===== src/rtl/mem_arb_pkg.sv =====
// Shared types for the memory arbiter: FSM states, owner encoding, latency counter width.
package mem_arb_pkg;

    typedef enum logic [1:0] {
        IDLE  = 2'd0,
        ISSUE = 2'd1,
        RWAIT = 2'd2
    } state_t;

    typedef enum logic {
        OWN_CPU  = 1'b0,
        OWN_HOST = 1'b1
    } owner_t;

    // Wide enough for RD_LAT-1 with RD_LAT up to 7.
    localparam int LAT_W = 3;

endpackage


===== src/rtl/rr_pick2.sv =====
// Two-way round-robin picker: a lone requester wins, a tie goes to whoever did not own last.
module rr_pick2
    import mem_arb_pkg::*;
(
    input  logic [1:0] req,          // [0]=CPU, [1]=host
    input  owner_t     last_owner,
    output logic       pick_valid,
    output owner_t     pick_owner
);

    // Pick the winner among the current requesters.
    always_comb begin
        pick_valid = |req;
        pick_owner = OWN_CPU;
        if (req == 2'b11)
            pick_owner = (last_owner == OWN_CPU) ? OWN_HOST : OWN_CPU;
        else if (req[1])
            pick_owner = OWN_HOST;
    end

endmodule


===== src/rtl/mem_arbiter.sv =====
// Shares one single-port memory between the CPU and the host loader port.
// Accesses are serialised IDLE -> ISSUE (-> RWAIT for reads); all outputs are
// decoded from registered state, so no request input reaches an output combinationally.
module mem_arbiter
    import mem_arb_pkg::*;
#(
    parameter int ADDR_W = 12,
    parameter int DATA_W = 16,
    parameter int RD_LAT = 1
) (
    input  logic              clk,
    input  logic              rst,
    input  logic              cpu_req,
    input  logic              cpu_we,
    input  logic [ADDR_W-1:0] cpu_addr,
    input  logic [DATA_W-1:0] cpu_wdata,
    output logic              cpu_gnt,
    output logic              cpu_rvalid,
    output logic [DATA_W-1:0] cpu_rdata,
    input  logic              host_req,
    input  logic              host_we,
    input  logic [ADDR_W-1:0] host_addr,
    input  logic [DATA_W-1:0] host_wdata,
    output logic              host_gnt,
    output logic              host_rvalid,
    output logic [DATA_W-1:0] host_rdata,
    output logic              mem_en,
    output logic              mem_we,
    output logic [ADDR_W-1:0] mem_addr,
    output logic [DATA_W-1:0] mem_wdata,
    input  logic [DATA_W-1:0] mem_rdata,
    output logic              busy
);

    if (RD_LAT < 1 || RD_LAT > 7) begin : g_bad_lat
        $error("mem_arbiter: RD_LAT must be within 1..7");
    end

    // Access captured in IDLE and replayed to the memory in ISSUE.
    typedef struct packed {
        owner_t            owner;
        logic              we;
        logic [ADDR_W-1:0] addr;
        logic [DATA_W-1:0] wdata;
    } acc_t;

    state_t           state, state_nxt;
    owner_t           last_owner;
    logic [LAT_W-1:0] lat_cnt;
    acc_t             acc;
    logic             pick_valid;
    owner_t           pick_owner;
    logic             issue, rd_done;

    rr_pick2 u_pick (
        .req        ({host_req, cpu_req}),
        .last_owner (last_owner),
        .pick_valid (pick_valid),
        .pick_owner (pick_owner)
    );

    // State register.
    always_ff @(posedge clk or posedge rst) begin
        if (rst) state <= IDLE;
        else     state <= state_nxt;
    end

    // Capture the winning access and advance the read-latency countdown.
    always_ff @(posedge clk or posedge rst) begin
        if (rst) begin
            acc        <= '0;
            last_owner <= OWN_HOST;
            lat_cnt    <= '0;
        end else begin
            if (state == IDLE && pick_valid) begin
                last_owner <= pick_owner;
                if (pick_owner == OWN_CPU)
                    acc <= '{owner: OWN_CPU, we: cpu_we, addr: cpu_addr, wdata: cpu_wdata};
                else
                    acc <= '{owner: OWN_HOST, we: host_we, addr: host_addr, wdata: host_wdata};
            end
            if (state == ISSUE && !acc.we)
                lat_cnt <= LAT_W'(RD_LAT - 1);
            else if (state == RWAIT && lat_cnt != '0)
                lat_cnt <= lat_cnt - 1'b1;
        end
    end

    // Next-state and output decode.
    always_comb begin
        state_nxt   = state;
        issue       = (state == ISSUE);
        rd_done     = (state == RWAIT) && (lat_cnt == '0);
        mem_en      = issue;
        mem_we      = issue && acc.we;
        mem_addr    = issue ? acc.addr  : '0;
        mem_wdata   = issue ? acc.wdata : '0;
        cpu_gnt     = issue && (acc.owner == OWN_CPU);
        host_gnt    = issue && (acc.owner == OWN_HOST);
        cpu_rvalid  = rd_done && (acc.owner == OWN_CPU);
        host_rvalid = rd_done && (acc.owner == OWN_HOST);
        cpu_rdata   = cpu_rvalid  ? mem_rdata : '0;
        host_rdata  = host_rvalid ? mem_rdata : '0;
        busy        = (state != IDLE);
        case (state)
            IDLE:    if (pick_valid) state_nxt = ISSUE;
            ISSUE:   state_nxt = acc.we ? IDLE : RWAIT;
            RWAIT:   if (lat_cnt == '0) state_nxt = IDLE;
            default: state_nxt = IDLE;
        endcase
    end

endmodule


===== config.mk =====
export PLATFORM = ihp-sg13g2
export DESIGN_NAME = mem_arbiter
export DESIGN_NICKNAME = d
export VERILOG_FILES = /design/src/rtl/mem_arb_pkg.sv /design/src/rtl/rr_pick2.sv /design/src/rtl/mem_arbiter.sv
export SDC_FILE = /design/constraint.sdc
export NUM_CORES = 1
export LEC_CHECK = 0
export ABC_CLOCK_PERIOD_IN_PS = 1900
export BUFFER_PORTS_ARGS = -buffer_cell sg13g2_buf_4
export CORE_ASPECT_RATIO = 0.5
export CORE_MARGIN = 20
export CORE_UTILIZATION = 50
export DETAILED_ROUTE_END_ITERATION = 7
export GPL_ROUTABILITY_DRIVEN = 0
export GPL_TIMING_DRIVEN = 0
export PLACE_DENSITY = 0.88
export SETUP_SLACK_MARGIN = 0.02
export SYNTH_ARGS = -nofsm -noshare
export SYNTH_HDL_FRONTEND = slang
export SYNTH_SLANG_ARGS = --single-unit

===== constraint.sdc =====
create_clock -name clk -period 1.9 [get_ports clk]
set_input_delay 0.095 -clock clk [delete_from_list [all_inputs] [get_ports clk]]
set_output_delay 0.095 -clock clk [all_outputs]
set_load 0.01 [all_outputs]

# Word-level counts from Yosys, hierarchy flattened
# Cells that the tools add are included.
totals:
  ff_bits: 36
  input_bits: 78
  output_inout_bits: 67
  word_cells: 45
classes:
  add_sub_neg: 1
  n_eq_ne: 5
  muxes: 14
  bitwise: 1
  n_reduce_logical: 17
op_table:
  columns: ["op", "count"]
  rows:
  - ["16-bit 2-to-1 mux", 3]
  - ["30-bit 2-to-1 mux", 1]
  - ["12-bit 2-to-1 mux", 1]
  - ["1-bit logical AND", 9]
  - ["2-bit 2-to-1 mux", 3]
  - ["3-bit 2-to-1 mux", 2]
  - ["2-bit one-hot mux with 3 select lines", 1]
  - ["2-bit equality test (second input constant)", 2]
  - ["2-bit nonzero test", 2]
  - ["3-bit logical NOT", 1]
  - ["1-bit 2-to-1 mux", 3]
  - ["3-bit nonzero test", 1]
  - ["3-bit by 1-bit subtractor with 3-bit output (second input constant)", 1]
  - ["2-bit by 1-bit equality test with 1-bit output (second input constant)", 1]
  - ["2-bit logical NOT", 1]
  - ["2-bit by 1-bit != test with 1-bit output (second input constant)", 1]
  - ["2-bit != test (second input constant)", 1]
  - ["2-bit AND reduction", 1]
  - ["2-bit OR reduction", 1]
  - ["1-bit logical NOT", 1]
  - ["1-bit NOT", 1]

# Logic depth before layout (Yosys ltp)
# Gate-level depths: netlist of the first run.
logic_depth:
  depth_word: 4
  ltp_mapped: 6
  ltp_nobuf: 4

# By module
# Synthesis of the first run repeated with hierarchy kept, for this count alone.
unflattened:
  hier_cells: 207
  hier_area_um2: 3881.0
by_module_without_submodules:
  columns: ["module", "instances", "cells_each", "area_per_inst_um2", "seq_area_each_um2"]
  rows:
  - ["mem_arbiter", 1, 204, 3857.4, 1763.6]
  - ["rr_pick2", 1, 3, 23.6, 0.0]

# Least setup slack after synthesis of the first run
# No wires, ideal clock.
synth_timing:
  path_type: "register to output"
  start: "register state[0]"
  end: "output cpu_rdata[10]"
  arrival_ns: 0.897
  required_ns: 1.805
  path_slack_ns: 0.908
  path_stages_with_launch: 6
  path_buffers: 2
  path_cell_list: "dfrbpq_1 or2_1 buf_4 nor4_2 buf_8 and2_1"
synth_via:
  elab_chain_len: 4
synth_rtl:
  columns: ["element", "line", "text"]
  rows:
  - ["from (decl)", "mem_arbiter.sv:47", "state_t state, state_nxt;"]
  - ["from (signal assigned)", "mem_arbiter.sv:65", "else state <= state_nxt;"]
  - ["2-bit equality test", "mem_arbiter.sv:93", "rd_done = (state == RWAIT) && (lat_cnt == '0);"]
  - ["1-bit logical AND", "mem_arbiter.sv:93", null]
  - ["1-bit logical AND", "mem_arbiter.sv:100", "cpu_rvalid = rd_done && (acc.owner == OWN_CPU);"]
  - ["net cpu_rvalid", "mem_arbiter.sv:18", "output logic cpu_rvalid,"]
  - ["16-bit 2-to-1 mux", "mem_arbiter.sv:102", "cpu_rdata = cpu_rvalid ? mem_rdata : '0;"]
  - ["to (decl)", "mem_arbiter.sv:19", "output logic [DATA_W-1:0] cpu_rdata,"]
# The timed path passes the listed nets, and every way through them passes these cells.

# Final worst setup path of the first run
layout_timing:
  start: "register state[1]"
  end: "output mem_wdata[2]"
layout_via:
  elab_chain_len: 2
layout_rtl:
  columns: ["element", "line", "text"]
  rows:
  - ["2-bit by 1-bit equality test with 1-bit output", "mem_arbiter.sv:92", "issue = (state == ISSUE);"]
  - ["16-bit 2-to-1 mux", "mem_arbiter.sv:97", "mem_wdata = issue ? acc.wdata : '0;"]
  - ["to (decl)", "mem_arbiter.sv:30", "output logic [DATA_W-1:0] mem_wdata,"]
# Every way passes these cells.

==> flow_metrics.env, run 1 <==
export IMPL_cts_clk_slew_worst_paths_ns=0.04
export IMPL_cp_data_required_time_ns=1.80
export IMPL_cts_max_level=3
export IMPL_crit_path_end_kind="output pin"
export IMPL_numCtsBuffers=9
export IMPL_postSynthCellCount=284
export IMPL_p_per_area_nw_per_um2=587
export IMPL_rsz0062_at_grt="false"
export IMPL_r2r_start="state[1]"
export IMPL_max_stage_delay_ns=0.23
export IMPL_cp_common_cell="buf_1"
export IMPL_final_setup_viol_count=0
export IMPL_final_nets=550
export IMPL_insertion_delay_ns=0.23
export IMPL_r2r_end="acc[17]"
export IMPL_syn_area_sq_um=4100
export IMPL_hp_class="input pin to register"
export IMPL_post_cts_resized=0
export IMPL_period_share_pct=86.9
export IMPL_holdWs_ns=0.0526
export IMPL_multi_input_area_sq_um=2010
export IMPL_rows=16
export IMPL_cpMaxStageDelayCell="dfrbpq_1"
export IMPL_syn_to_final_growth_pct=60.2
export IMPL_grt_max_degree=9
export IMPL_cts_setup_buffers=0
export IMPL_ant_nets=0
export IMPL_vias=2919
export IMPL_worstMarginPinSlew_ns=0.358
export IMPL_peakVddDrop_mv=7.66
export IMPL_timing_final_crit_period_ns=1.65
export IMPL_yosys_area_top_type="dfrbpq_1"
export IMPL_ff2ff_setup_slack_ns=0.57
export IMPL_grt_pass1_vias=2941
export IMPL_synth_top_area_share_pct=43.0
export IMPL_yosys_top_cells_count="and2_1 (60), nand4_1 (58), dfrbpq_1 (36)"
export IMPL_io_buffer_count=142
export IMPL_die_area_sq_um=17500
export IMPL_final_hold_violation_count=0
export IMPL_arrival_ns=1.56
export IMPL_setup_tns_ns=0
export IMPL_grt_overflow=0
export IMPL_grt_first_pass_wirelength_mm=22.1
export IMPL_ctsHoldBuffers=0
export IMPL_status="finished clean"
export IMPL_whs_endpoint="acc[28]"
export IMPL_antenna_found_initial=0
export IMPL_hold_depth=3
export IMPL_coreArea_sq_um=7720
export IMPL_timing_fmax_ghz=0.606
export IMPL_cts_sinks=36
export IMPL_grt_usage_pct=11.4
export IMPL_clockBufferDepth=2
export IMPL_drt_pass1_iter_count=4
export IMPL_drive_above_1_share_pct=33.1
export IMPL_fillers=306
export IMPL_cp_top_family="buffers and inverters"
export IMPL_yosys_warnings=1
export IMPL_synth_nets=362
export IMPL_start_util_pct=53.1
export IMPL_start_kind="register"
export IMPL_taps=0
export IMPL_crit_buf_inv=6
export IMPL_via_per_inst=6.16
export IMPL_synth_seq_cells=36
export IMPL_hold_start="host_we"
export IMPL_yosys_top_cells_area="dfrbpq_1 (43%), nand4_1 (15%), and2_1 (13%)"
export IMPL_cts_root_buf="buf_4"
export IMPL_hpwl_mm=12.2
export IMPL_synth_area_per_cell_sq_um=14.4
export IMPL_wl_per_cell_microns=30.7
export IMPL_drc=0
export IMPL_drv_fanout=0
export IMPL_yosysSeqAreaShare_pct=43.0
export IMPL_die_x_microns=168
export IMPL_fin_area_sq_um=6560
export IMPL_power_leakage_nw=136
export IMPL_placed_area_sq_um=6410
export IMPL_skew_ns=0.00579
export IMPL_path_cells="nand2b_1, inv_1, buf_2, buf_1, buf_1, buf_1, and2_1, buf_4"
export IMPL_cap_violations=0
export IMPL_r2r_cells=7
export IMPL_crit_type="register to output pin"
export IMPL_drtIter0Drc=203
export IMPL_ys_flop_type="dfrbpq_1"
export IMPL_drv_slew=0
export IMPL_relSlewSlack_pct=85.7
export IMPL_cts_tree="built"
export IMPL_seq_area_sq_um=1760
export IMPL_crit_fanout=8
export IMPL_fin_cells=474
export IMPL_die_h_microns=104
export IMPL_n_antenna_cell=0
export IMPL_wl_mm=14.5
export IMPL_synth_most_common_cell="and2_1"
export IMPL_ys_types=19
export IMPL_dpl_cell_count=461
export IMPL_io_pins=145
## final cells by class
cell class                 instances  area share [%]
buffer                            33            4.28
timing repair buffer             177            35.3
inverter                           8           0.663
multi-input combinational        207            30.6
sequential                        36            26.9
clock buffer                       9            1.99
clock inverter                     4           0.332
## power by group
part	switching (mW)	total [mW]	internal (mW)
sequential	0.132	1.63	1.50
clock	0.186	0.366	0.180
combinational	0.990	1.86	0.865
total	1.31	3.85	2.54
## worst min-delay path, stage by stage
cell	delay, ns
buf_4	0.06
nand4_1	0.04
nand3_1	0.05
## state kept, by name, indices dropped and copies added (netlist names)
register / cells
state: 2
last_owner: 1
acc: 30
lat_cnt: 3
## through the flow
stage	power (mW)	worst slack [ns]	util, %
finish	3.85	0.249	85.0
floorplan	2.53	0.908	-
detailed placement	3.47	0.505	83.0
global route	4.07	0.0963	85.0
CTS	3.85	0.244	85.0
global placement	3.29	0.671	79.7
## cells by family (layout without fill, tap and decap cells)
group                  Yosys count  in the layout  share of synthesized area, %
multiplexers                     1              1                         0.443
flip-flops                      36             36                          43.0
AND/OR/NAND/NOR                168            168                          39.9
AO/OA/AOI/OAI                   38             38                          8.72
buffers and inverters           41            231                          7.93
## how the worst max path moves through the flow
stage               startpoint            end  slack, ns  cells past startpoint
floorplan             state[0]  cpu_rdata[10]       0.91                      5
global route          state[1]   mem_wdata[2]        0.1                      8
detailed placement    state[0]   mem_wdata[0]       0.50                      8
global placement           rst        acc[13]       0.67                      2
finish                state[1]   mem_wdata[2]       0.25                      8
CTS                   state[0]   mem_wdata[0]       0.24                      8
## placed cells by master, fill, tap and decap left out
master    Yosys  final
buf_4         1    152
buf_1        29     64
and2_1       60     60
nand4_1      58     58
dfrbpq_1     36     36
o21ai_1      34     34
nand3_1      31     31
inv_1         8     12
nor2_1       10     10
nand2b_1      4      4
nand2_1       2      2
a21o_1        2      2
nor4_2        2      2
buf_8         2      2
or2_1         1      1
buf_2         1      1
a21oi_1       1      1
mux2_1        1      1
a221oi_1      1      1
## layer usage
metal,track usage [%],wire length (microns),vias to the layer above
Metal3,17.3,6370,150
Metal2,29.5,7230,1330
Metal5,0,19,-
Metal1,-,-,1436
Metal4,0.401,918,3
Power figures use the tool's default switching activity.
==> run 2: changes to the inputs <==
CORE_ASPECT_RATIO = 2   (was 0.5)
==> flow_metrics.env, run 2 (synthesized netlist as in run 1, its figures left out) <==
export IMPL_status="finished clean"
export IMPL_skew_ns=0.00612
export IMPL_hp_class="input pin to register"
export IMPL_antenna_found_initial=0
export IMPL_drv_slew=0
export IMPL_cts_setup_buffers=0
export IMPL_insertion_delay_ns=0.22
export IMPL_peakVddDrop_mv=7.21
export IMPL_reg_top3="acc: 30 flops, lat_cnt: 3 flops, state: 2 flops"
export IMPL_fin_util_pct=82.5
export IMPL_syn_to_final_growth_pct=60.4
export IMPL_clockBufferDepth=2
export IMPL_post_cts_resized=0
export IMPL_largest_reg_flops=30
export IMPL_die_area_sq_um=17500
export IMPL_grt_pass1_vias=2804
export IMPL_drtIter0Drc=334
export IMPL_power_leakage_nw=149
export IMPL_cp_common_cell="buf_1"
export IMPL_wl_mm=15.1
export IMPL_drv_fanout=0
export IMPL_largest_register="acc"
export IMPL_wl_per_cell_microns=31.8
export IMPL_ant_nets=0
export IMPL_drc=0
export IMPL_grt_usage_pct=12.0
export IMPL_rows=33
export IMPL_taps=0
export IMPL_die_x_microns=104
export IMPL_grt_max_degree=9
export IMPL_timing_final_crit_period_ns=1.68
export IMPL_grt_overflow=0
export IMPL_final_setup_viol_count=0
export IMPL_mostFrequentLayoutCell="buf_4"
export IMPL_setup_tns_ns=0
export IMPL_holdWs_ns=0.0516
export IMPL_p_per_area_nw_per_um2=587
export IMPL_cp_data_required_time_ns=1.80
export IMPL_cpMaxStageDelayCell="dfrbpq_1"
export IMPL_path_cells="nand2b_2, inv_1, buf_2, buf_1, buf_1, buf_1, and2_1, buf_4"
export IMPL_max_stage_delay_ns=0.23
export IMPL_cap_violations=0
export IMPL_arrival_ns=1.59
export IMPL_io_pins=145
export IMPL_crit_fanout=8
export IMPL_drt_pass1_iter_count=4
export IMPL_rsz0062_at_grt="false"
export IMPL_final_nets=550
export IMPL_die_h_microns=168
export IMPL_worstMarginPinSlew_ns=0.415
export IMPL_start_util_pct=51.4
export IMPL_n_antenna_cell=0
export IMPL_grt_first_pass_wirelength_mm=21.8
export IMPL_final_hold_violation_count=0
export IMPL_coreArea_sq_um=7960
export IMPL_cts_max_level=3
export IMPL_io_buffer_count=142
export IMPL_final_cell_mix="buf_4 (152), buf_1 (64), and2_1 (60)"
export IMPL_numCtsBuffers=9
export IMPL_drive_above_1_share_pct=33.3
export IMPL_vias=3060
export IMPL_crit_type="register to output pin"
export IMPL_cts_tree="built"
export IMPL_cts_root_buf="buf_4"
export IMPL_cts_clk_slew_worst_paths_ns=0.04
export IMPL_crit_path_end_kind="output pin"
export IMPL_ctsHoldBuffers=0
export IMPL_timing_fmax_ghz=0.594
export IMPL_period_share_pct=88.7
export IMPL_relSlewSlack_pct=83.5
export IMPL_hpwl_mm=13.1
export IMPL_cts_sinks=36
export IMPL_via_per_inst=6.46
export IMPL_start_kind="register"
run 2: layout make-up:
cell class	instances	area, sq um
Clock buffer	9	131
Fill cell	320	1390
Sequential cell	36	1760
Clock inverter	4	21.8
Buffer	33	281
Multi-Input combinational cell	207	2010
Inverter	8	43.5
Timing Repair Buffer	177	2320
run 2: final timing paths:
path | start | to | slack [ns] | cells after the start
worst max-delay path | state[1] | mem_wdata[1] | 0.22 | 8
worst min-delay path | host_wdata[10] | acc[10] | 0.05 | 3
worst max register to register | state[0] | acc[3] | 0.57 | 6
worst min register to register | acc[11] | acc[11] | 0.32 | 2
max in group asynchronous | rst | acc[16] | 1.00 | 5
min in group asynchronous | rst | acc[21] | 0.28 | 3
run 2: routing by layer:
layer	track usage (%)	up-vias	routed length, microns
Metal5	0	-	6
Metal4	1.45	3	1420
Metal3	14.9	200	5710
Metal2	34.6	1421	7930
Metal1	-	1436	-
run 2: where the power goes:
part / internal, mW / switching, mW
clock: 0.180 / 0.179
combinational: 0.869 / 1.00
sequential: 1.50 / 0.129
run 2: stage by stage:
| stage | area (sq um) | worst slack, ns | total power, mW | cells |
|---|---|---|---|---|
| 2_1_floorplan | 4100 | 0.908 | 2.53 | 284 |
| 3_3_place_gp | 6160 | 0.668 | 3.28 | 426 |
| 3_5_place_dp | 6410 | 0.437 | 3.47 | 461 |
| 4_1_cts | 6560 | 0.175 | 3.84 | 474 |
| 5_1_grt | 6570 | 0.0529 | 4.06 | 474 |
| 6_report | 6570 | 0.215 | 3.86 | 474 |
run 2: worst max-delay path: cells and delay by family (launching register included):
kind                   cells  cell delay, ns
DFF                        1            0.23
and+or+nand+nor            2            0.33
buffers and inverters      6            0.80
==> run 3: changes to the inputs <==
CTS_BUF_LIST = sg13g2_buf_8 sg13g2_buf_16   (was unset)
==> flow_metrics.env, run 3 (synthesized netlist as in run 1, its figures left out) <==
export IMPL_wl_metal2_mm=7.77
export IMPL_cp_common_cell="buf_1"
export IMPL_ant_nets=0
export IMPL_insertion_delay_ns=0.17
export IMPL_vias=3063
export IMPL_n_antenna_cell=0
export IMPL_setup_tns_ns=0
export IMPL_cts_max_level=3
export IMPL_grt_pass1_vias=2799
export IMPL_taps=0
export IMPL_start_util_pct=51.4
export IMPL_drv_fanout=0
export IMPL_io_buffer_count=142
export IMPL_relSlewSlack_pct=83.2
export IMPL_crit_fanout=8
export IMPL_drc=0
export IMPL_reg_top3="acc: 30 flops, lat_cnt: 3 flops, state: 2 flops"
export IMPL_metal4_length_mm=1.58
export IMPL_crit_buf_inv=6
export IMPL_max_stage_delay_ns=0.23
export IMPL_fin_util_pct=83.5
export IMPL_peakVddDrop_mv=6.55
export IMPL_final_setup_viol_count=0
export IMPL_r2r_start="state[1]"
export IMPL_skew_ns=0.00288
export IMPL_route_metal3_wl_mm=5.69
export IMPL_path_cells="nand2b_1, inv_1, buf_2, buf_1, buf_1, buf_1, and2_1, buf_4"
export IMPL_clockBufferDepth=2
export IMPL_grt_first_pass_wirelength_mm=21.9
export IMPL_final_nets=550
export IMPL_rsz0062_at_grt="false"
export IMPL_ctsHoldBuffers=0
export IMPL_syn_to_final_growth_pct=62.2
export IMPL_rows=33
export IMPL_timing_final_crit_period_ns=1.65
export IMPL_cts_tree="built"
export IMPL_coreArea_sq_um=7960
export IMPL_io_pins=145
export IMPL_timing_fmax_ghz=0.605
export IMPL_worstMarginPinSlew_ns=0.422
export IMPL_drt_pass1_iter_count=5
export IMPL_hpwl_mm=13.1
export IMPL_p_per_area_nw_per_um2=609
export IMPL_largest_reg_flops=30
export IMPL_cp_data_required_time_ns=1.80
export IMPL_pre_cts_ws_ns=0.437
export IMPL_antenna_found_initial=0
export IMPL_grt_usage_pct=12.1
export IMPL_crit_type="register to output pin"
export IMPL_fin_ws_ns=0.247
export IMPL_cts_sinks=36
export IMPL_holdWs_ns=0.108
export IMPL_drv_slew=0
export IMPL_power_leakage_nw=148
export IMPL_crit_path_end_kind="output pin"
export IMPL_post_cts_resized=0
export IMPL_die_h_microns=168
export IMPL_cts_setup_buffers=0
export IMPL_cp_top_family="buffers and inverters"
export IMPL_numCtsBuffers=9
export IMPL_crit_start="state[1]"
export IMPL_final_cell_mix="buf_4 (143), buf_1 (64), and2_1 (60)"
export IMPL_cpMaxStageDelayCell="dfrbpq_1"
export IMPL_wl_mm=15.1
export IMPL_cap_violations=0
export IMPL_hold_start="host_wdata[10]"
export IMPL_largest_register="acc"
export IMPL_start_kind="register"
export IMPL_fillers=313
export IMPL_period_share_pct=87.0
export IMPL_via_per_inst=6.46
export IMPL_cts_root_buf="buf_8"
export IMPL_die_x_microns=104
export IMPL_mostFrequentLayoutCell="buf_4"
export IMPL_grt_overflow=0
export IMPL_ff2ff_setup_slack_ns=0.57
export IMPL_final_hold_violation_count=0
export IMPL_hp_class="input pin to register"
export IMPL_drive_above_1_share_pct=33.1
export IMPL_wl_per_cell_microns=31.8
export IMPL_die_area_sq_um=17500
export IMPL_status="finished clean"
export IMPL_cts_clk_slew_worst_paths_ns=0.03
export IMPL_arrival_ns=1.56
export IMPL_drtIter0Drc=329
export IMPL_grt_max_degree=9
==> run 3: power breakdown <==
| group | internal (mW) | switching, mW |
|---|---|---|
| Clock | 0.354 | 0.212 |
| Combinational | 0.865 | 0.991 |
| Sequential | 1.50 | 0.127 |
| Total | 2.72 | 1.33 |
==> run 3: metal layers <==
layer	vias up	GRT usage (%)	share of wire, %
Metal5	-	0	0.28
Metal4	2	0.641	10
Metal2	1404	35.4	52
Metal1	1432	-	-
Metal3	225	15.1	38
==> run 3: area by class of cell <==
cell class	count	area, sq um	share of cell area (%)
repair buffers	177	2320	34.8
clock buffers	9	212	3.19
flip-flops and latches	36	1760	26.5
multi-input cells	207	2010	30.2
clock inverters	4	21.8	0.328
plain buffers	33	281	4.23
inverters	8	43.5	0.655
==> run 3: worst paths after layout <==
kind	endpoint	depth (start not counted)
setup reg to reg	acc[0]	7
hold reg to reg	acc[12]	2
hold / removal	acc[10]	3
max in group asynchronous	acc[16]	5
min in group asynchronous	acc[21]	3
setup / recovery	mem_wdata[1]	8
==> run 3: worst min-delay path, stage by stage <==
cell     delay (ns)
buf_4          0.06
nand4_1        0.03
nand3_1        0.05
==> run 3: metrics by stage <==
step | std cells | cell area (sq um) | total power, mW
2_1_floorplan | 284 | 4100 | 2.53
3_3_place_gp | 426 | 6160 | 3.28
3_5_place_dp | 461 | 6410 | 3.47
4_1_cts | 474 | 6650 | 4.05
5_1_grt | 474 | 6650 | 4.26
6_report | 474 | 6650 | 4.05
